[src/rtl/lsu_pkg.sv]
// Load/store unit shared definitions.
// Opcodes, FSM states and opcode class helpers.
package lsu_pkg;

    localparam logic [3:0] OP_LB  = 4'b0000;
    localparam logic [3:0] OP_LH  = 4'b0001;
    localparam logic [3:0] OP_LW  = 4'b0011;
    localparam logic [3:0] OP_LBU = 4'b0100;
    localparam logic [3:0] OP_LHU = 4'b0101;
    localparam logic [3:0] OP_SB  = 4'b1000;
    localparam logic [3:0] OP_SH  = 4'b1001;
    localparam logic [3:0] OP_SW  = 4'b1011;

    typedef enum logic [2:0] {
        S_IDLE,
        S_RD,
        S_WR,
        S_LDONE,
        S_ERR
    } state_t;

    function automatic logic is_store(input logic [3:0] op);
        return (op == OP_SB) || (op == OP_SH) || (op == OP_SW);
    endfunction

    function automatic logic is_half(input logic [3:0] op);
        return (op == OP_LH) || (op == OP_LHU) || (op == OP_SH);
    endfunction

    function automatic logic is_word(input logic [3:0] op);
        return (op == OP_LW) || (op == OP_SW);
    endfunction

    function automatic logic is_signed_load(input logic [3:0] op);
        return (op == OP_LB) || (op == OP_LH);
    endfunction

    function automatic logic is_legal(input logic [3:0] op);
        return is_store(op) || is_half(op) || is_word(op) ||
               (op == OP_LB) || (op == OP_LBU);
    endfunction

    // Rejected accesses: unknown opcode or a lane that crosses its size.
    function automatic logic is_bad(input logic [3:0] op,
                                    input logic [1:0] offset);
        return !is_legal(op) ||
               (is_half(op) && offset[0]) ||
               (is_word(op) && (offset != 2'b00));
    endfunction

endpackage

[src/rtl/lane_align.sv]
// Big-endian lane extraction for loads and lane merge for stores.
// Purely combinational; the FSM decides when the results are used.
module lane_align
    import lsu_pkg::*;
(
    input  logic [1:0]  offset,
    input  logic [3:0]  op,
    input  logic [31:0] word,
    input  logic [15:0] store_data,
    output logic [31:0] load_data,
    output logic [31:0] merged
);

    logic [7:0]  byte_lane;
    logic [15:0] half_lane;
    logic        sign;

    // pick the addressed lane, then sign- or zero-extend it
    always_comb begin
        byte_lane = word[31:24];
        unique case (offset)
            2'd0: byte_lane = word[31:24];
            2'd1: byte_lane = word[23:16];
            2'd2: byte_lane = word[15:8];
            2'd3: byte_lane = word[7:0];
        endcase
        half_lane = offset[1] ? word[15:0] : word[31:16];
        sign      = is_signed_load(op);
        load_data = {24'h0, byte_lane};
        unique case (1'b1)
            is_word(op): load_data = word;
            is_half(op): load_data = {{16{sign & half_lane[15]}}, half_lane};
            default:     load_data = {{24{sign & byte_lane[7]}}, byte_lane};
        endcase
    end

    // overwrite only the addressed lane of the old word
    always_comb begin
        merged = word;
        if (is_half(op)) begin
            if (offset[1]) merged[15:0]  = store_data;
            else           merged[31:16] = store_data;
        end else begin
            unique case (offset)
                2'd0: merged[31:24] = store_data[7:0];
                2'd1: merged[23:16] = store_data[7:0];
                2'd2: merged[15:8]  = store_data[7:0];
                2'd3: merged[7:0]   = store_data[7:0];
            endcase
        end
    end

endmodule

[src/rtl/load_store_unit.sv]
// Byte/halfword/word load-store unit for a word-wide data memory.
// Sub-word stores run as read-modify-write; bad accesses never touch memory.
module load_store_unit
    import lsu_pkg::*;
#(
    parameter bit WORD_ADDRESSED = 1'b1
) (
    input  logic        clock,
    input  logic        reset,
    input  logic        req_valid,
    output logic        req_ready,
    input  logic [3:0]  req_op,
    input  logic [31:0] req_address,
    input  logic [31:0] req_store_data,
    output logic        done,
    output logic        error,
    output logic [31:0] load_data,
    output logic [31:0] mem_address,
    output logic        mem_read,
    output logic        mem_write,
    output logic [31:0] mem_write_data,
    input  logic [31:0] mem_read_data
);

    state_t      state;
    state_t      next_state;
    logic [3:0]  op_q;
    logic [31:0] addr_q;
    logic [31:0] data_q;
    logic        accept;
    logic [31:0] word_address;
    logic [31:0] ext_word;
    logic [31:0] merged_word;

    assign req_ready = (state == S_IDLE);
    assign accept    = req_valid && req_ready;

    assign word_address = WORD_ADDRESSED ? {2'b00, addr_q[31:2]}
                                         : {addr_q[31:2], 2'b00};

    lane_align u_lane_align (
        .offset     (addr_q[1:0]),
        .op         (op_q),
        .word       (mem_read_data),
        .store_data (data_q[15:0]),
        .load_data  (ext_word),
        .merged     (merged_word)
    );

    // state register; reset abandons any access in flight
    always_ff @(posedge clock) begin
        if (reset) state <= S_IDLE;
        else       state <= next_state;
    end

    // capture the request so EX is free once it is accepted
    always_ff @(posedge clock) begin
        if (reset) begin
            op_q   <= 4'h0;
            addr_q <= 32'h0;
            data_q <= 32'h0;
        end else if (accept) begin
            op_q   <= req_op;
            addr_q <= req_address;
            data_q <= req_store_data;
        end
    end

    // sequencing: SW writes directly, sub-word stores read first
    always_comb begin
        next_state = state;
        unique case (state)
            S_IDLE: begin
                if (accept) begin
                    if (is_bad(req_op, req_address[1:0])) next_state = S_ERR;
                    else if (req_op == OP_SW)             next_state = S_WR;
                    else                                  next_state = S_RD;
                end
            end
            S_RD:    next_state = is_store(op_q) ? S_WR : S_LDONE;
            S_WR:    next_state = S_IDLE;
            S_LDONE: next_state = S_IDLE;
            S_ERR:   next_state = S_IDLE;
            default: next_state = S_IDLE;
        endcase
    end

    // memory strobes and completion outputs, all zero unless active
    always_comb begin
        done           = 1'b0;
        error          = 1'b0;
        load_data      = 32'h0;
        mem_address    = 32'h0;
        mem_read       = 1'b0;
        mem_write      = 1'b0;
        mem_write_data = 32'h0;
        unique case (state)
            S_RD: begin
                mem_read    = 1'b1;
                mem_address = word_address;
            end
            S_WR: begin
                mem_write      = 1'b1;
                mem_address    = word_address;
                mem_write_data = (op_q == OP_SW) ? data_q : merged_word;
                done           = 1'b1;
            end
            S_LDONE: begin
                done      = 1'b1;
                load_data = ext_word;
            end
            S_ERR: begin
                done  = 1'b1;
                error = 1'b1;
            end
            default: ;
        endcase
    end

endmodule

[config.mk]
export PLATFORM = ihp-sg13g2
export DESIGN_NAME = load_store_unit
export DESIGN_NICKNAME = d
export VERILOG_FILES = /design/src/rtl/lsu_pkg.sv /design/src/rtl/lane_align.sv /design/src/rtl/load_store_unit.sv
export SDC_FILE = /design/constraint.sdc
export NUM_CORES = 1
export LEC_CHECK = 0
export BUFFER_PORTS_ARGS = -buffer_cell sg13g2_buf_2
export CAP_MARGIN = 25
export CORE_MARGIN = 20
export CORE_UTILIZATION = 45
export DETAILED_ROUTE_END_ITERATION = 8
export GPL_ROUTABILITY_DRIVEN = 0
export PLACE_DENSITY = 0.76
export SYNTH_ARGS = -nofsm -noshare
export SYNTH_HDL_FRONTEND = slang
export SYNTH_SLANG_ARGS = --single-unit
export TNS_END_PERCENT = 5
[constraint.sdc]
create_clock -name clock -period 1.3 [get_ports clock]
set_input_delay 0.26 -clock clock [delete_from_list [all_inputs] [get_ports clock]]
set_output_delay 0.26 -clock clock [all_outputs]
set_load 0.01 [all_outputs]
==> flow_metrics.py, run 1 <==
metrics = {
    "run_status": {
        "outcome": "finished, violations left",
        "failed_checks": "max-fanout violations, negative setup slack",
    },
    "setup_path": {
        "critPathMaxFanout": 6,
        "crit_path_cell_trace": "buf_1 -> and2_1 -> nor2b_2 -> buf_2 -> nand2_1 -> a21oi_1 -> buf_2",
        "critPathTopFamily": "simple AND/OR/NAND/NOR gates",
        "timing.critical_path.from_type": "register",
        "critical-path-top-cell-by-count": "buf_2",
        "worst_path_max_delay_cell": "nor2b_2",
        "critical_path_class": "register to output pin",
        "critPathCaptureType": "output pin",
        "critical_path.max_stage_delay_ps": 200,
        "cp.buffers_inverters": 3,
        "critical_path_required_ps": 1040,
        "worst-endpoint-arrival_ps": 1350,
    },
    "logic_synthesis": {
        "postSynthRegisterBits": 71,
        "parity_gate_share_of_the_synthesized_area_counting_xor_and_xnor_cells_pct": 0.167,
        "sequential_cell_area_fraction_in_the_yosys_report_pct": 40.1,
        "combinational_family_with_the_most_area_after_synthesis": "simple AND/OR/NAND/NOR gates",
        "synth.mux.area_fraction_pct": 3.97,
        "synth-compound-area-share_pct": 19.0,
        "post_synth_inst_count": 637,
        "synth-warning-count": 1,
        "yosysUniqueCellTypes": 32,
        "postSynthAreaPerCell_um2": 13.6,
        "synth.cell_area_um2": 8680,
        "synth_simple_gate_area_share_pct": 28.7,
    },
    "drt": {
        "ant_nets": 0,
        "metal3WireLength_um": 11800,
        "drtPass1Iterations": 4,
        "via_per_inst": 5.46,
        "metal2_length_um": 12000,
        "drcViolationCount": 0,
        "finalWirelength_um": 24900,
        "dr_total_vias": 5348,
        "drt_iter0_drc": 300,
        "detail_route_metal4_wl_um": 1040,
        "routed_wire_length_per_instance_um": 25.4,
    },
    "die": {
        "rows": 36,
        "die_height_um": 179,
        "fp.coreArea_um2": 18800,
        "floorplan.die.width_um": 179,
        "die_area_um2": 32000,
        "floorplan.io_pins": 204,
        "tapcell.inserted": 0,
        "initial_core_util_pct": 46.1,
    },
    "timing": {
        "worst_slack_ps": -314,
        "min_clock_period_post_route_ps": 1610,
        "fanout_violations": 1,
        "worst_pin_slew_ps": 260,
        "tns_ps": -24480,
        "achievable-frequency_ghz": 0.619,
        "maxSlewHeadroom_pct": 89.6,
        "timing_max_transition_violations_final": 0,
        "report.final.hold_viol_count": 0,
        "finClkSkew_ps": 4.81,
        "final.hold.worst_slack_ps": 88.4,
        "rsz_0062_raised_after_global_routing": "yes",
        "final_min_period_over_clock_period_pct": 124,
        "report.final.setup_viol": 95,
    },
    "clocking": {
        "cts_tree": "done",
        "tritoncts.num_buffers": 17,
        "htree_levels": 4,
        "clock_edge_transition_at_the_registers_on_the_reported_setup_and_hold_paths_ps": 40,
        "clockRootBuffer": "buf_4",
        "insertion_delay_ps": 340,
        "clk_path_buf_depth": 2,
        "cts_sinks": 71,
        "cts-hold-fix-buffers": 0,
    },
    "job": {
        "max_cap_viol_count": 0,
    },
    "global_routing": {
        "grt.total_usage_pct": 10.1,
        "globalRoute.totalOverflow": 0,
        "grt_antenna_before_repair": 0,
        "first_global_vias": 5352,
        "grt_pass1_wl_um": 35900,
        "grt_max_degree": 17,
    },
    "finish": {
        "final_layout_size_suffix_gt1_share_pct": 31.8,
        "stdcell_area_um2": 12000,
        "antennaDiodeCount": 0,
        "num-nets-final": 1076,
        "final_cell_count_no_fill": 980,
        "area_growth_syn_to_layout_pct": 37.9,
    },
    "power": {
        "cellPowerDensity_nw_per_um2": 474,
        "power.leakage_nw": 485,
        "ir_worst_vdd_uv": 13000,
        "total_power_mw": 5.68,
    },
    "placed_design": {
        "place.port_buffers": 201,
        "placed_wire_length_estimate_um": 20700,
        "place_area_um2": 11300,
        "dp.cells": 950,
    },
    "min_path": {
        "worst_hold_path_type": "input port to register",
    },
}
==> cell usage in the layout (no fill, tap or decap), drive strengths merged, types with 2 or more instances in the layout <==
| cell | instances |
|---|---|
| buf | 323 |
| nand2 | 193 |
| a21oi | 105 |
| tiehi | 71 |
| dfrbpq | 71 |
| and2 | 45 |
| o21ai | 31 |
| a22oi | 24 |
| nor3 | 22 |
| mux2 | 19 |
| inv | 15 |
| nor2 | 14 |
| a221oi | 9 |
| nor2b | 9 |
| nor4 | 8 |
| nand3 | 6 |
| nand4 | 3 |
| nand2b | 3 |
| or2 | 3 |
| nand3b | 2 |
| tielo | 2 |
==> per-stage QoR <==
| step | util [%] | setup slack, ps |
|---|---|---|
| final | 63.6 | -314 |
| after global placement | 59.8 | -2.60 |
| after global routing | 63.6 | -396 |
| after CTS | 63.0 | -329 |
| after floorplan | - | 122 |
| after detailed placement | 59.8 | -26.8 |
==> logic make-up (layout without fill, tap and decap cells) <==
group / after synthesis / in the layout
AO/OA/AOI/OAI: 170 / 170
XOR/XNOR: 1 / 1
buffers and inverters: 66 / 338
flip-flops: 71 / 71
multiplexers: 19 / 19
other: 2 / 73
AND/OR/NAND/NOR: 308 / 308
==> synth_stat cells, drive strengths merged <==
cell type / count / share of area (%)
nand2: 193 / 16
a21oi: 105 / 11
dfrbpq: 71 / 40
buf: 60 / 7.4
and2: 45 / 4.7
o21ai: 31 / 3.2
a22oi: 24 / 3.0
nor3: 22 / 2.6
mux2: 19 / 4.0
nor2: 14 / 1.3
a221oi: 9 / 1.5
nor2b: 9 / 1.0
nor4: 8 / 1.0
inv: 6 / 0.44
nand3: 6 / 0.63
nand2b: 3 / 0.31
nand4: 3 / 0.38
or2: 3 / 0.31
nand3b: 2 / 0.29
a21o: 1 / 0.15
tiehi: 1 / 0.084
tielo: 1 / 0.084
xnor2: 1 / 0.17
==> cell type report <==
type | count | area, µm²
Tie cell | 73 | 530
Inverter | 6 | 39.9
Timing Repair Buffer | 306 | 2850
Sequential cell | 71 | 3490
Multi-Input combinational cell | 498 | 4620
Clock buffer | 17 | 392
Fill cell | 1075 | 6840
Clock inverter | 9 | 49.0
==> path summary, 6_finish.rpt <==
path | end | startpoint | slack (ps) | cells past startpoint
hold / removal | data_q[25] | req_store_data[25] | 90 | 3
setup / recovery | load_data[23] | op_q[0] | -310 | 7
setup reg to reg | data_q[5] | state[0] | 100 | 6
hold reg to reg | addr_q[13] | addr_q[13] | 300 | 2
==> power breakdown <==
| group | internal (mW) | switching, mW | total, mW |
|---|---|---|---|
| Combinational | 0.384 | 0.492 | 0.877 |
| Sequential | 3.15 | 0.0780 | 3.23 |
| Clock | 0.948 | 0.627 | 1.58 |
==> timing repair <==
| item | 4_1_cts | 5_1_grt |
|---|---|---|
| endpoints found under the setup margin | 96 | 122 |
| setup buffers | 5 | 0 |
| resized for setup | 30 | 27 |
| pin swaps | 33 | 17 |
==> worst min-delay path: stages <==
cell     delay [ps]
buf_2            60
nand2_1          30
a21oi_1          50
==> registers in the layout, indices dropped and copies added, names as in the netlist <==
signal and flops:
op_q 4, state 3, addr_q 32, data_q 32
==> layer usage <==
metal / up-vias / GRT usage, % / part of all wire [%]
Metal5: - / 0 / 0.15
Metal4: 5 / 0.172 / 4.2
Metal3: 140 / 17.0 / 47
Metal2: 2382 / 23.9 / 48
Metal1: 2821 / - / -
(Power assumes the default switching activity.)
==> run 2, diff against run 1 <==
Clock period 1.3 ns to 1.67 ns, I/O delays scaled along.
==> flow_metrics.py, run 2 (synthesized netlist as in run 1, its figures left out) <==
metrics = {
    "run_status": {
        "outcome": "finished, violations left",
        "failed_checks": "max-fanout violations, negative setup slack",
    },
    "timing": {
        "achievable-frequency_ghz": 0.570,
        "report.final.hold_viol_count": 0,
        "min_clock_period_post_route_ps": 1750,
        "rsz_0062_raised_after_global_routing": "yes",
        "worst_pin_slew_ps": 292,
        "maxSlewHeadroom_pct": 88.4,
        "timing_max_transition_violations_final": 0,
        "worst_slack_ps": -83.6,
        "finClkSkew_ps": 13.9,
        "report.final.setup_viol": 31,
        "fanout_violations": 1,
        "final_min_period_over_clock_period_pct": 105,
    },
    "drt": {
        "drcViolationCount": 0,
        "ant_nets": 0,
        "dr_total_vias": 5431,
        "routed_wire_length_per_instance_um": 25.7,
        "drt_iter0_drc": 320,
        "via_per_inst": 5.56,
        "finalWirelength_um": 25000,
        "drtPass1Iterations": 4,
    },
    "min_path": {
        "worst_hold_path_type": "input port to register",
    },
    "die": {
        "die_area_um2": 32000,
        "floorplan.io_pins": 204,
        "fp.coreArea_um2": 18800,
        "initial_core_util_pct": 46.1,
        "floorplan.die.width_um": 179,
        "die_height_um": 179,
        "rows": 36,
        "tapcell.inserted": 0,
    },
    "finish": {
        "final_layout_size_suffix_gt1_share_pct": 29.4,
        "mostFrequentLayoutCell": "buf_2",
        "num-nets-final": 1072,
        "layout.core_utilization_pct": 62.6,
        "area_growth_syn_to_layout_pct": 35.8,
        "n_fill_cell": 1060,
        "antennaDiodeCount": 0,
        "mostFrequentLayoutCells": "225 x buf_2, 187 x nand2_1, 102 x a21oi_1",
        "largest_registers": "addr_q x32, data_q x32, op_q x4",
        "final_cell_count_no_fill": 976,
    },
    "global_routing": {
        "grt_antenna_before_repair": 0,
        "globalRoute.totalOverflow": 0,
        "grt_pass1_wl_um": 36800,
        "grt_max_degree": 17,
        "first_global_vias": 5573,
        "grt.total_usage_pct": 10.4,
    },
    "placed_design": {
        "place_ws_ps": 86.0,
        "placed_wire_length_estimate_um": 20400,
        "dp.cells": 923,
        "place.port_buffers": 201,
    },
    "clocking": {
        "tritoncts.num_buffers": 17,
        "clk_path_buf_depth": 2,
        "insertion_delay_ps": 340,
        "cts-hold-fix-buffers": 0,
        "cts_sinks": 71,
        "cts_tree": "done",
        "htree_levels": 4,
        "clockRootBuffer": "buf_4",
        "clock_edge_transition_at_the_registers_on_the_reported_setup_and_hold_paths_ps": 30,
    },
    "power": {
        "power.leakage_nw": 498,
        "ir_worst_vdd_uv": 29800,
        "total_power_mw": 4.38,
        "cellPowerDensity_nw_per_um2": 372,
    },
    "setup_path": {
        "critPathMaxFanout": 5,
        "critPathCaptureType": "output pin",
        "worst-endpoint-arrival_ps": 1420,
        "critical_path_required_ps": 1340,
        "timing.critical_path.from_type": "register",
        "critical_path_class": "register to output pin",
    },
    "job": {
        "max_cap_viol_count": 0,
    },
}
==> run 2: changes by cell type in the layout (fill, tap and decap cells not counted), moves of 2 or more <==
cell,delta
buf_8,-4
nand2_1,+5
nand2_2,-5
buf_4,-2
buf_1,+8
a21oi_2,-7
buf_2,-6
nor2_1,-2
nor2_2,+2
a21oi_1,+7
==> run 2: layout make-up <==
cell class / count / area [µm²] / share of cell area, %
Sequential cell: 71 / 3490 / 29.6
Multi-Input combinational cell: 498 / 4550 / 38.6
Tie cell: 73 / 530 / 4.50
Timing Repair Buffer: 302 / 2730 / 23.2
Inverter: 6 / 38.1 / 0.323
Clock buffer: 17 / 392 / 3.33
Clock inverter: 9 / 49.0 / 0.416
==> run 2: critical path, stage by stage (launching register included) <==
cell and delay, ps:
dfrbpq_2 200, nor2b_2 150, and2_2 160, o21ai_1 80, buf_2 110, a221oi_1 200
nor2_1 90, buf_2 100
==> run 2: per-layer routing <==
layer / global-route usage (%) / vias up / routed length, µm
Metal5: 0 / - / 19
Metal1: - / 2802 / -
Metal3: 17.2 / 193 / 12000
Metal4: 0.960 / 4 / 1450
Metal2: 24.2 / 2432 / 11600
==> run 2: what timing repair did <==
action | 4_1_cts | 5_1_grt
setup buffers | 23 | 5
gates resized for setup | 35 | 10
setup endpoints to repair | 74 | 79
pin swaps | 22 | 8
==> run 2: power breakdown <==
group | switching, mW | total (mW) | internal (mW)
Clock | 0.477 | 1.22 | 0.738
Sequential | 0.0646 | 2.52 | 2.45
Combinational | 0.375 | 0.654 | 0.279
Total | 0.916 | 4.38 | 3.47
==> run 2: metrics by stage <==
stage	hold WS [ps]	area, µm²	setup TNS, ps
floorplan	277	9190	0
global placement	285	10900	0
CTS	153	11700	-231
global route	119	11800	-5940
detailed placement	289	10900	0
finish	147	11800	-803
==> run 2: final timing paths <==
path | start | end | slack [ps] | cells past startpoint
setup / recovery | op_q[0] | mem_write_data[24] | -80 | 7
hold / removal | reset | data_q[31] | 150 | 2
setup reg to reg | state[0] | addr_q[9] | 450 | 6
hold reg to reg | addr_q[29] | addr_q[29] | 300 | 2
==> run 3, diff against run 2 <==
Settings changed: PLACE_DENSITY 0.76 to unset, PLACE_DENSITY_LB_ADDON set to 0.15.
==> flow_metrics.py, run 3 (synthesized netlist as in run 1, its figures left out) <==
metrics = {
    "run_status": {
        "outcome": "finished, violations left",
        "failed_checks": "max-fanout violations, negative setup slack",
    },
    "timing": {
        "worst_slack_ps": -113,
        "rsz_0062_raised_after_global_routing": "yes",
        "fanout_violations": 1,
        "report.final.hold_viol_count": 0,
        "maxSlewHeadroom_pct": 90.0,
        "min_clock_period_post_route_ps": 1780,
        "achievable-frequency_ghz": 0.561,
        "timing_max_transition_violations_final": 0,
        "tns_ps": -2270,
        "report.final.setup_viol": 61,
        "final_min_period_over_clock_period_pct": 107,
        "finClkSkew_ps": 7.59,
        "worst_pin_slew_ps": 251,
    },
    "setup_path": {
        "critical_path_required_ps": 1340,
        "critPathMaxFanout": 8,
        "timing.critical_path.from_type": "register",
        "worst-endpoint-arrival_ps": 1450,
        "critPathCaptureType": "output pin",
        "critical_path_class": "register to output pin",
    },
    "placed_design": {
        "place_ws_ps": 78.0,
        "place.port_buffers": 201,
        "placed_wire_length_estimate_um": 21000,
    },
    "clocking": {
        "cts-hold-fix-buffers": 0,
        "tritoncts.num_buffers": 17,
        "cts_tree": "done",
        "cts_sinks": 71,
        "clk_path_buf_depth": 2,
        "htree_levels": 4,
        "insertion_delay_ps": 340,
        "clockRootBuffer": "buf_4",
        "clock_edge_transition_at_the_registers_on_the_reported_setup_and_hold_paths_ps": 30,
    },
    "die": {
        "fp.coreArea_um2": 18800,
        "rows": 36,
        "initial_core_util_pct": 46.1,
        "floorplan.io_pins": 204,
        "die_height_um": 179,
        "floorplan.die.width_um": 179,
        "die_area_um2": 32000,
        "tapcell.inserted": 0,
    },
    "global_routing": {
        "first_global_vias": 5625,
        "grt_max_degree": 17,
        "grt_pass1_wl_um": 37900,
        "grt.total_usage_pct": 10.6,
        "grt_antenna_before_repair": 0,
        "globalRoute.totalOverflow": 0,
    },
    "drt": {
        "drtPass1Iterations": 5,
        "drcViolationCount": 0,
        "dr_total_vias": 5512,
        "via_per_inst": 5.63,
        "ant_nets": 0,
        "finalWirelength_um": 25800,
        "drt_iter0_drc": 338,
        "routed_wire_length_per_instance_um": 26.3,
    },
    "finish": {
        "num-nets-final": 1075,
        "antennaDiodeCount": 0,
        "area_growth_syn_to_layout_pct": 38.6,
        "regArea_um2": 3490,
        "mostFrequentLayoutCell": "buf_2",
        "multi_input_logic_area_um2": 4630,
        "mostFrequentLayoutCells": "227 x buf_2, 182 x nand2_1, 98 x a21oi_1",
        "n_fill_cell": 1049,
        "final_layout_size_suffix_gt1_share_pct": 32.2,
        "largest_registers": "addr_q x32, data_q x32, op_q x4",
    },
    "power": {
        "power.leakage_nw": 488,
        "total_power_mw": 4.44,
        "cellPowerDensity_nw_per_um2": 369,
        "ir_worst_vdd_uv": 12600,
    },
    "job": {
        "max_cap_viol_count": 0,
    },
    "min_path": {
        "worst_hold_path_type": "input port to register",
    },
}
==> run 3: cell types whose count changed in the layout (fill, tap and decap cells not counted), moves of 4 or more <==
cell	change
a21oi_1	-4
nand2_1	-5
buf_8	+7
buf_1	-9
nand2_2	+5
a21oi_2	+4
==> run 3: path summary, 6_finish.rpt <==
check / startpoint / endpoint / slack [ps] / cells past startpoint
worst max-delay path: op_q[3] / mem_write_data[8] / -110 / 7
worst min-delay path: reset / data_q[30] / 140 / 2
worst max register to register: state[0] / addr_q[16] / 400 / 6
worst min register to register: addr_q[3] / addr_q[3] / 300 / 2
==> run 3: layout make-up <==
type / count / area share, %
Inverter: 6 / 0.347
Timing Repair Buffer: 305 / 24.1
Clock inverter: 9 / 0.407
Multi-Input combinational cell: 498 / 38.5
Clock buffer: 17 / 3.26
Sequential cell: 71 / 29.0
Tie cell: 73 / 4.40
==> run 3: critical path, cell delays in order, from the launching register on <==
cell      delay, ps
dfrbpq_2        220
nand2_2          90
and2_2          130
o21ai_1         130
buf_2           150
a22oi_1          80
o21ai_1         170
buf_2           140
==> run 3: what timing repair did <==
action	4_1_cts	5_1_grt
setup endpoints to repair	92	87
gates cloned	0	0
pin swaps	25	12
setup buffers	29	1
gates resized for setup	64	20
==> run 3: power breakdown <==
| part | switching [mW] | internal [mW] | total, mW |
|---|---|---|---|
| clock network | 0.494 | 0.739 | 1.23 |
| registers | 0.0667 | 2.45 | 2.52 |
| logic | 0.384 | 0.303 | 0.688 |
==> run 3: metrics by stage <==
stage / cell area (µm²) / utilization (%) / hold WS [ps] / instances
after floorplan: 9190 / - / 277 / 708
after global placement: 10900 / 58.1 / 282 / 923
after detailed placement: 10900 / 58.1 / 289 / 923
after CTS: 11900 / 63.3 / 138 / 978
after global routing: 12000 / 63.9 / 122 / 979
final: 12000 / 63.9 / 144 / 979
==> run 3: layer usage <==
layer   wire, µm  up-vias  GRT usage [%]
Metal3     12100      204           17.4
Metal1         -     2814              -
Metal4      1320        0          0.616
Metal2     12300     2494           25.4
Metal5         0        -              0
